--- src/rtl/popcount_match_pipe.sv ---
// -----------------------------------------------------------------------------
// popcount_match_pipe
//
// Purpose:
//   Two-stage streaming detector. Each accepted WIDTH-bit word has its ones
//   counted. The count is compared against the ones digit (id % 10) of each of
//   NTARGETS 32-bit ID values that arrive alongside the word. The block reports
//   per-target hit flags, an OR'd match flag and the count itself. It also keeps
//   a saturating tally of the results that were consumed with a match.
//
//   Stage 1 registers the popcount and the ID digits. Stage 2 registers the
//   comparison results. All outputs come from stage 2 registers. Both stages
//   carry a valid bit and advance under a valid/ready handshake, so the block
//   sustains one word per cycle and never drops or duplicates a word.
//
// Parameters:
//   WIDTH     input word width in bits (>= 1)
//   NTARGETS  number of ID targets compared per word (>= 1)
//   CNT_W     width of the saturating match counter
//   OW        popcount width, $clog2(WIDTH+1)
//
// Ports:
//   clk          in   rising-edge clock
//   rst          in   asynchronous reset, active-high
//   in_valid     in   input word valid
//   in_ready     out  block can accept a word this cycle
//   in_data      in   word to count
//   in_ids       in   unsigned IDs; target k = in_ids[32k +: 32]
//   out_valid    out  result valid
//   out_ready    in   consumer accepts result
//   out_ones     out  popcount of the word
//   out_hits     out  bit k set when ones == id_k % 10
//   out_match    out  OR of out_hits
//   clr_count    in   synchronous clear of match_count (wins over increment)
//   match_count  out  number of consumed results with out_match = 1
// -----------------------------------------------------------------------------
module popcount_match_pipe #(
  parameter  int WIDTH    = 9,
  parameter  int NTARGETS = 2,
  parameter  int CNT_W    = 16,
  localparam int OW       = $clog2(WIDTH + 1)
) (
  input  logic                  clk,
  input  logic                  rst,
  input  logic                  in_valid,
  output logic                  in_ready,
  input  logic [WIDTH-1:0]      in_data,
  input  logic [32*NTARGETS-1:0] in_ids,
  output logic                  out_valid,
  input  logic                  out_ready,
  output logic [OW-1:0]         out_ones,
  output logic [NTARGETS-1:0]   out_hits,
  output logic                  out_match,
  input  logic                  clr_count,
  output logic [CNT_W-1:0]      match_count
);

  // The compare width must hold both a popcount and a 4-bit digit. Because the
  // compare is done at this common width, a digit larger than WIDTH can never
  // equal a popcount. For a narrow WIDTH, that digit is not truncated into a
  // false hit.
  localparam int CW = (OW > 4) ? OW : 4;

  // Stage 1 state
  logic                       s1Valid_q, s1Valid_d;
  logic [OW-1:0]              s1Ones_q, s1Ones_d;
  logic [NTARGETS-1:0][3:0]   s1Digits_q, s1Digits_d;

  // Stage 2 state (drives the outputs)
  logic                       s2Valid_q, s2Valid_d;
  logic [OW-1:0]              s2Ones_q, s2Ones_d;
  logic [NTARGETS-1:0]        s2Hits_q, s2Hits_d;
  logic                       s2Match_q, s2Match_d;

  // Match tally
  logic [CNT_W-1:0]           count_q, count_d;

  // Handshake / flow control
  logic                       s2Adv;
  logic                       s1Adv;
  logic                       inFire;
  logic                       outFire;

  // Combinational results feeding the stage registers
  logic [OW-1:0]              inOnes;
  logic [NTARGETS-1:0][3:0]   inDigits;
  logic [NTARGETS-1:0]        s1Hits;

  // Stage 2 may load whenever it is empty or its result is being taken.
  // Stage 1 may load whenever it is empty or can hand its word to stage 2.
  // The stage 1 advance condition is also the input ready signal.
  assign s2Adv    = !s2Valid_q | out_ready;
  assign s1Adv    = !s1Valid_q | s2Adv;
  assign in_ready = s1Adv;
  assign inFire   = in_valid & in_ready;
  assign outFire  = s2Valid_q & out_ready;

  // Ones count of the incoming word and ones digit of every incoming ID.
  always_comb begin
    inOnes   = '0;
    inDigits = '0;
    for (int i = 0; i < WIDTH; i++) begin
      inOnes = inOnes + OW'(in_data[i]);
    end
    for (int k = 0; k < NTARGETS; k++) begin
      inDigits[k] = 4'(in_ids[32*k +: 32] % 32'd10);
    end
  end

  // Per-target compare of the stage 1 word against its own captured digits.
  always_comb begin
    s1Hits = '0;
    for (int k = 0; k < NTARGETS; k++) begin
      s1Hits[k] = (CW'(s1Ones_q) == CW'(s1Digits_q[k]));
    end
  end

  // Stage 1 next state. Data is only captured on an input handshake, so later
  // changes to in_ids cannot reach a word already in flight.
  always_comb begin
    s1Valid_d  = s1Valid_q;
    s1Ones_d   = s1Ones_q;
    s1Digits_d = s1Digits_q;
    if (s1Adv) begin
      s1Valid_d = inFire;
      if (inFire) begin
        s1Ones_d   = inOnes;
        s1Digits_d = inDigits;
      end
    end
  end

  // Stage 2 next state. While stalled, every field holds, so the outputs stay
  // stable until the consumer takes them.
  always_comb begin
    s2Valid_d = s2Valid_q;
    s2Ones_d  = s2Ones_q;
    s2Hits_d  = s2Hits_q;
    s2Match_d = s2Match_q;
    if (s2Adv) begin
      s2Valid_d = s1Valid_q;
      if (s1Valid_q) begin
        s2Ones_d  = s1Ones_q;
        s2Hits_d  = s1Hits;
        s2Match_d = |s1Hits;
      end
    end
  end

  // Saturating tally of consumed matching results. A clear takes priority
  // over an increment in the same cycle.
  always_comb begin
    count_d = count_q;
    if (clr_count) begin
      count_d = '0;
    end else if (outFire && s2Match_q && (count_q != {CNT_W{1'b1}})) begin
      count_d = count_q + 1'b1;
    end
  end

  // Stage registers and tally. Reset empties both stages, so any word in
  // flight is discarded without producing an output handshake.
  always_ff @(posedge clk or posedge rst) begin
    if (rst) begin
      s1Valid_q  <= 1'b0;
      s1Ones_q   <= '0;
      s1Digits_q <= '0;
      s2Valid_q  <= 1'b0;
      s2Ones_q   <= '0;
      s2Hits_q   <= '0;
      s2Match_q  <= 1'b0;
      count_q    <= '0;
    end else begin
      s1Valid_q  <= s1Valid_d;
      s1Ones_q   <= s1Ones_d;
      s1Digits_q <= s1Digits_d;
      s2Valid_q  <= s2Valid_d;
      s2Ones_q   <= s2Ones_d;
      s2Hits_q   <= s2Hits_d;
      s2Match_q  <= s2Match_d;
      count_q    <= count_d;
    end
  end

  assign out_valid   = s2Valid_q;
  assign out_ones    = s2Ones_q;
  assign out_hits    = s2Hits_q;
  assign out_match   = s2Match_q;
  assign match_count = count_q;

endmodule

--- config.mk ---
export PLATFORM = asap7
export DESIGN_NAME = popcount_match_pipe
export DESIGN_NICKNAME = d
export VERILOG_FILES = /design/src/rtl/popcount_match_pipe.sv
export SDC_FILE = /design/constraint.sdc
export NUM_CORES = 1
export LEC_CHECK = 0
export ABC_AREA = 1
export BUFFER_PORTS_ARGS = -buffer_cell BUFx4_ASAP7_75t_R
export CORE_MARGIN = 1.2
export CORE_UTILIZATION = 50
export CORNER = TC
export CTS_CLUSTER_SIZE = 16
export DETAILED_ROUTE_END_ITERATION = 12
export PLACE_DENSITY = 0.74
export SLEW_MARGIN = 20
export SYNTH_ARGS = -nofsm -noshare
export SYNTH_HDL_FRONTEND = slang
export SYNTH_SLANG_ARGS = --single-unit
--- constraint.sdc ---
# times in ps, capacitances in fF
create_clock -name clk -period 1859 [get_ports clk]
set_clock_uncertainty 15 [all_clocks]
set_input_delay 92.95 -clock clk [delete_from_list [all_inputs] [get_ports clk]]
set_output_delay 92.95 -clock clk [all_outputs]
set_load 0.5 [all_outputs]
==> flow_metrics.tcl, run 1 <==
set metrics [dict create \
    grt.total_usage_pct 8.22 \
    arrival_ps 1967 \
    cts_buffer_depth 2 \
    rsz0062_at_grt "true" \
    slowest_delay_ps 46 \
    num_vias 10303 \
    end_kind "flip-flop" \
    yosysUniqueCellTypes 43 \
    nets 1672 \
    setup_viol 6 \
    cts-root-buf "BUFx4" \
    holdBufCountCts 0 \
    viasPerCell 6.04 \
    slowest_stage "XNOR2x2" \
    syn_inst 1165 \
    drtAntennaViolNets 0 \
    drtIter0Drc 97 \
    grt_pass1_wl_um 4030 \
    grt_pass1_vias 10221 \
    ios 103 \
    fin_crit_ps 1948 \
    synth-seq-area-share_pct 11.0 \
    final_cell_mix "BUFx3, INVx1, NAND2x1, OAI21x1, AOI21x1" \
    numCtsBuffers 5 \
    syn-mean-instance-area_sq_um 0.109 \
    clk_latency_ps 55 \
    hold-worst-slack_ps 36.6 \
    yosys-top-cells-area "OAI21x1, AOI21x1, DFFASRHQNx1" \
    drive_above_1_share_pct 42.0 \
    crit_top_cell "OAI21x1" \
    worstMarginPinSlew_ps 131 \
    dieWidth_um 18.4 \
    grt-ovfl-total 0 \
    first_pass_iters 4 \
    port_buffers 102 \
    cp.required_ps 1878 \
    critical_path.max_fanout 5 \
    timing.final.max_slew_violations 0 \
    yosysTopAreaCellShare_pct 12.4 \
    finalWorstSetupSlack_ps -89.1 \
    drc 0 \
    synth.largest_area_cell "OAI21x1" \
    diodes 0 \
    cts_tree "built" \
    crit_type "in2reg" \
    crit_path_start_kind "input pin" \
    clock-sinks 37 \
    area_growth_pct 35.2 \
    layout_commonest_cell "BUFx3" \
    hold_violations 0 \
    routed_wl_um 2260 \
    relSlewSlack_pct 59.1 \
    placementRows 58 \
    synth_area_sq_um 127 \
    wl_per_cell_um 1.32 \
    violations "negative setup slack" \
    htree_levels 2 \
    final_core_util_pct 69.3 \
    hp-class "in2reg" \
    period_share_pct 105 \
    die_area_sq_um 337 \
    core_area_sq_um 249 \
    fmax_mhz 513 \
    maxCapViolCount 0 \
    synthArstFlopShare_pct 100 \
    ys_ff_latch 37 \
    start_util_pct 51.3 \
    yosys_warnings 1 \
    grt_start_max_net_pins 38 \
    outcome "finished with violations" \
    synth_flop_cell "DFFASRHQNx1" \
    gp_congestion 0.550 \
    dpl.hpwl_um 1990 \
    clk_pin_slew_ps 22 \
    die_y_um 18.4 \
]
kinds of logic after synthesis:
group / count (synthesis) / synth area share [%]
and+or+nand+nor: 446 / 36.1
AOI/OAI and AO/OA: 362 / 33.7
buffers and inverters: 242 / 9.32
xor gates and xnor gates: 72 / 9.11
DFF: 37 / 11.0
adders and majority gates: 5 / 0.801
other: 1 / 0.0343
critical path: cells and delay by family:
| kind | cells | cell delay [ps] |
|---|---|---|
| AO/OA/AOI/OAI | 32 | 672 |
| buffers and inverters | 13 | 235 |
| XOR/XNOR | 7 | 252 |
| AND/OR/NAND/NOR | 36 | 697 |
path summary, 6_finish.rpt:
| path | startpoint | to | slack, ps | cells after the start |
|---|---|---|---|---|
| max | in_ids[63] | s1Digits_q[7] | -89 | 88 |
| min | out_ready | out_valid | 37 | 2 |
| max reg2reg | match_count[6] | match_count[5] | 1393 | 13 |
| min reg2reg | match_count[6] | match_count[6] | 44 | 1 |
| max in group asynchronous | rst | match_count[1] | 1734 | 3 |
| min in group asynchronous | rst | out_valid | 65 | 3 |
per-layer routing:
layer,wire (um),GRT usage [%],vias up
M1,-,-,4548
M2,838,17.2,5434
M3,1250,19.2,272
M4,114,1.26,49
M5,54,1.58,0
M6,0,0,0
M7,0,0,-
flip-flops by register name (all words and copies together), names as in the netlist:
| name | flops |
|---|---|
| match_count | 16 |
| out_hits | 2 |
| out_match | 1 |
| out_ones | 4 |
| out_valid | 1 |
| s1Digits_q | 8 |
| s1Ones_q | 4 |
| s1Valid_q | 1 |
final cells by class:
| type | count | area, sq um |
|---|---|---|
| Multi-Input combinational cell | 885 | 103 |
| Sequential cell | 37 | 14.0 |
| Clock buffer | 7 | 0.758 |
| Clock inverter | 1 | 0.0729 |
| Inverter | 227 | 10.9 |
| Fill cell | 1328 | 76.3 |
| Timing Repair Buffer | 396 | 38.1 |
| Tap cell | 116 | 3.38 |
| Tie cell | 37 | 1.62 |
through the flow:
| step | TNS, ps | worst slack [ps] | cell area [sq um] | std cells |
|---|---|---|---|---|
| after global routing | -909 | -176 | 172 | 1706 |
| after CTS | -478 | -98.4 | 169 | 1685 |
| after detailed placement | -963 | -177 | 164 | 1641 |
| after global placement | -783 | -150 | 164 | 1641 |
| final | -422 | -89.1 | 172 | 1706 |
| after floorplan | -720 | -131 | 130 | 1201 |
cell usage after synthesis (all sizes together) (7+ instances only):
cell type,n
AND2,39
AND3,23
AO21,30
AOI21,129
AOI211,31
BUF,15
DFFASRHQN,37
INV,227
NAND2,167
NAND3,41
NOR2,142
NOR3,18
OA21,29
OAI21,136
OR3,7
XNOR2,14
XOR2,58
repair_timing:
item	4_1_cts	5_1_grt
setup buffers	36	21
resized for setup	42	19
pin swaps	150	117
setup endpoints to repair	6	6
Power of run 1 is left out: the tool's default activity adds up to more than one toggle a clock period on the data nets, which glitch-free logic cannot reach.
==> run 2, diff against run 1 <==
Settings changed: RECOVER_POWER set to 50.
==> flow_metrics.tcl, run 2 (same netlist as run 1, synthesis figures left out) <==
set metrics [dict create \
    grt.total_usage_pct 8.22 \
    clk_latency_ps 55 \
    slowest_delay_ps 46 \
    final_core_util_pct 69.3 \
    dieWidth_um 18.4 \
    num_vias 10303 \
    placementRows 58 \
    outcome "finished with violations" \
    crit_path_start_kind "input pin" \
    routed_wl_um 2260 \
    area_growth_pct 35.2 \
    gp_congestion 0.550 \
    die_y_um 18.4 \
    die_area_sq_um 337 \
    final_cell_mix "BUFx3, INVx1, NAND2x1, OAI21x1, AOI21x1" \
    fillCellCount 1327 \
    start_util_pct 51.3 \
    cts_tree "built" \
    layout_commonest_cell "BUFx3" \
    first_pass_iters 4 \
    worstMarginPinSlew_ps 154 \
    viasPerCell 6.04 \
    fin_crit_ps 1948 \
    grt_start_max_net_pins 38 \
    period_share_pct 105 \
    drtIter0Drc 97 \
    crit_type "in2reg" \
    reg2reg_depth 13 \
    cts-root-buf "BUFx4" \
    setup_viol 6 \
    grt-ovfl-total 0 \
    holdBufCountCts 0 \
    drc 0 \
    hold_violations 0 \
    holdPathStages 2 \
    end_kind "flip-flop" \
    crit_top_cell "OAI21x1" \
    port_buffers 102 \
    timing.final.max_slew_violations 0 \
    rsz0062_at_grt "true" \
    hp-class "in2reg" \
    fmax_mhz 513 \
    clock-sinks 37 \
    critical_path.max_fanout 5 \
    ios 103 \
    core_area_sq_um 249 \
    dpl.hpwl_um 1990 \
    wl_per_cell_um 1.32 \
    maxCapViolCount 0 \
    largest_register_ffs 16 \
    nets 1672 \
    grt_pass1_vias 10221 \
    arrival_ps 1967 \
    numCtsBuffers 5 \
    drtAntennaViolNets 0 \
    htree_levels 2 \
    cts_buffer_depth 2 \
    drive_above_1_share_pct 42.0 \
    relSlewSlack_pct 51.9 \
    finalWorstSetupSlack_ps -89.1 \
    violations "negative setup slack" \
    clk_pin_slew_ps 22 \
    cp.required_ps 1878 \
    grt_pass1_wl_um 4030 \
    slowest_stage "XNOR2x2" \
    diodes 0 \
]
-- run 2: changes by cell type in the layout (fill, tap and decap cells not counted) --
| cell | delta |
|---|---|
| BUFx2 | +1 |
| BUFx3 | -1 |
-- run 2: critical path: cells and delay by family --
kind / cells / cell delay (ps)
xor+xnor: 7 / 252
compound gates: 32 / 672
buf+inv: 13 / 235
simple gates: 36 / 697
-- run 2: final cells by class --
cell class	instances	area [sq um]	area share, %
multi-input cells	885	103	60.1
repair buffers	396	38.0	22.1
flip-flops and latches	37	14.0	8.14
inverters	227	10.9	6.35
well taps	116	3.38	1.96
tie cells	37	1.62	0.939
clock buffers	7	0.758	0.440
clock inverters	1	0.0729	0.0423
-- run 2: layer usage --
| layer | GRT usage, % | vias to the layer above | wire length, um |
|---|---|---|---|
| M4 | 1.26 | 49 | 114 |
| M6 | 0 | 0 | 0 |
| M3 | 19.2 | 272 | 1250 |
| M5 | 1.58 | 0 | 54 |
| M2 | 17.2 | 5434 | 838 |
| M7 | 0 | - | 0 |
| M1 | - | 4548 | - |
-- run 2: metrics by stage --
step	instances	cell area, sq um	hold WS [ps]	setup WS, ps	setup TNS, ps
final	1706	172	36.6	-89.1	-422
after global placement	1641	164	42.9	-150	-783
after global routing	1706	172	33.0	-176	-909
after CTS	1685	169	34.8	-98.4	-478
after floorplan	1201	130	41.0	-131	-720
after detailed placement	1641	164	44.9	-177	-963
-- run 2: worst paths after layout --
check | from | end | slack (ps)
max | in_ids[63] | s1Digits_q[7] | -89
min | out_ready | out_valid | 37
max reg2reg | match_count[6] | match_count[5] | 1393
min reg2reg | match_count[6] | match_count[6] | 44
max in group asynchronous | rst | match_count[1] | 1716
min in group asynchronous | rst | out_valid | 78
-- run 2: what timing repair did --
| action | 4_1_cts | 5_1_grt |
|---|---|---|
| setup endpoints to repair | 6 | 6 |
| setup buffers | 36 | 21 |
| resized for setup | 42 | 19 |
| pin swaps | 150 | 117 |
Power of run 2 is left out for the same reason.
==> run 3, diff against run 2 <==
Settings changed: GPL_TIMING_DRIVEN set to 0.
==> flow_metrics.tcl, run 3 (same netlist as run 1, synthesis figures left out) <==
set metrics [dict create \
    outcome "finished with violations" \
    violations "negative setup slack" \
    cp_num_buf_inv 18 \
    first_pass_iters 4 \
    reg2reg_depth 13 \
    setup_viol 6 \
    min-delay-start "out_ready" \
    hp-class "in2reg" \
    cts_tree "built" \
    ios 103 \
    port_buffers 90 \
    grt_start_max_net_pins 38 \
    wl_per_cell_um 1.38 \
    grt_pass1_wl_um 3890 \
    drtAntennaViolNets 0 \
    min_to "out_valid" \
    r2r_start "match_count[6]" \
    crit_type "in2reg" \
    viasPerCell 6.24 \
    design_area_sq_um 164 \
    fin_crit_ps 1972 \
    cts_buffer_depth 2 \
    dpl_cell_area_sq_um 143 \
    clock-sinks 37 \
    start_util_pct 51.3 \
    grt-ovfl-total 0 \
    die_area_sq_um 337 \
    largest_register_ffs 16 \
    layout_commonest_cell "INVx1" \
    r2r_end "match_count[5]" \
    placementRows 58 \
    routed_wl_um 2200 \
    period_share_pct 106 \
    slowest_delay_ps 46 \
    diodes 0 \
    cts-root-buf "BUFx4" \
    die_y_um 18.4 \
    end_kind "flip-flop" \
    num_vias 9979 \
    drtIter0Drc 41 \
    path_delay_family "compound AO/OA/AOI/OAI gates" \
    arrival_ps 2006 \
    final_cell_mix "INVx1, BUFx3, OAI21x1, NAND2x1, AOI21x1" \
    area_growth_pct 28.6 \
    holdPathStages 2 \
    numCtsBuffers 5 \
    clk_pin_slew_ps 20 \
    htree_levels 2 \
    core_area_sq_um 249 \
    clk_latency_ps 55 \
    timing.final.max_slew_violations 0 \
    r2r_slack_ps 1384 \
    crit_top_cell "AOI21x1" \
    finalWorstSetupSlack_ps -113 \
    gp_congestion 0.534 \
    drive_above_1_share_pct 38.2 \
    grt_pass1_vias 9633 \
    critical_path.max_fanout 6 \
    relSlewSlack_pct 4.60 \
    maxCapViolCount 0 \
    worstMarginPinSlew_ps 305 \
    drc 0 \
    dieWidth_um 18.4 \
    holdBufCountCts 0 \
    rsz0062_at_grt "true" \
    hold_violations 0 \
    dpl.hpwl_um 1750 \
    cp.required_ps 1893 \
    slowest_stage "XNOR2x2" \
    crit_path_start_kind "input pin" \
    nets 1565 \
    fmax_mhz 507 \
    grt.total_usage_pct 7.89 \
]
run 3: cell types whose count changed in the layout (fill, tap and decap cells not counted), sizes merged:
cell and delta:
BUF -107, INV -1
run 3: how the worst max path moves through the flow:
stage / start / to / cells after the start
global route: in_ids[63] / s1Digits_q[6] / 91
detailed placement: in_ids[63] / s1Digits_q[5] / 87
finish: in_ids[63] / s1Digits_q[6] / 91
CTS: in_ids[63] / s1Digits_q[5] / 91
global placement: in_ids[63] / s1Digits_q[5] / 87
floorplan: in_ids[62] / s1Digits_q[5] / 80
run 3: area by class of cell:
| class | count | area (sq um) |
|---|---|---|
| Timing Repair Buffer | 274 | 26.9 |
| Inverter | 227 | 10.9 |
| Tap cell | 116 | 3.38 |
| Buffer | 15 | 1.57 |
| Multi-Input combinational cell | 885 | 105 |
| Clock buffer | 7 | 0.758 |
| Tie cell | 37 | 1.62 |
| Fill cell | 1276 | 84.8 |
| Sequential cell | 37 | 14.0 |
run 3: timing repair:
action / in CTS / in global routing
pin swaps: 206 / 186
endpoints found under the setup margin: 6 / 6
setup buffers: 129 / 56
resized for setup: 51 / 20
cloned: 0 / 0
hold endpoints to repair: 0 / 0
run 3: through the flow:
step | instances | setup WS [ps] | hold WS (ps) | utilization, % | setup TNS [ps]
2_1_floorplan | 1201 | -131 | 41.0 | - | -720
3_3_place_gp | 1407 | -260 | 44.0 | 57.3 | -1476
5_1_grt | 1598 | -201 | 35.9 | 65.9 | -1104
6_report | 1598 | -113 | 38.7 | 65.9 | -583
4_1_cts | 1543 | -120 | 37.3 | 63.3 | -603
3_5_place_dp | 1407 | -279 | 46.0 | 57.3 | -1586
run 3: metal layers:
metal / wire, um / vias up / GRT usage [%]
M1: - / 4324 / -
M2: 825 / 5349 / 17.0
M3: 1210 / 252 / 18.0
M4: 109 / 54 / 1.32
M5: 53 / 0 / 1.45
M6: 0 / 0 / 0
M7: 0 / - / 0
run 3: worst reg2reg max path, delay by kind of cell (launching register included):
family                 cells  stage delay, ps
AOI/OAI and AO/OA          1              34
buffers and inverters      2              29
DFF                        1              68
and+or+nand+nor           10             314
Power of run 3 is left out for the same reason.
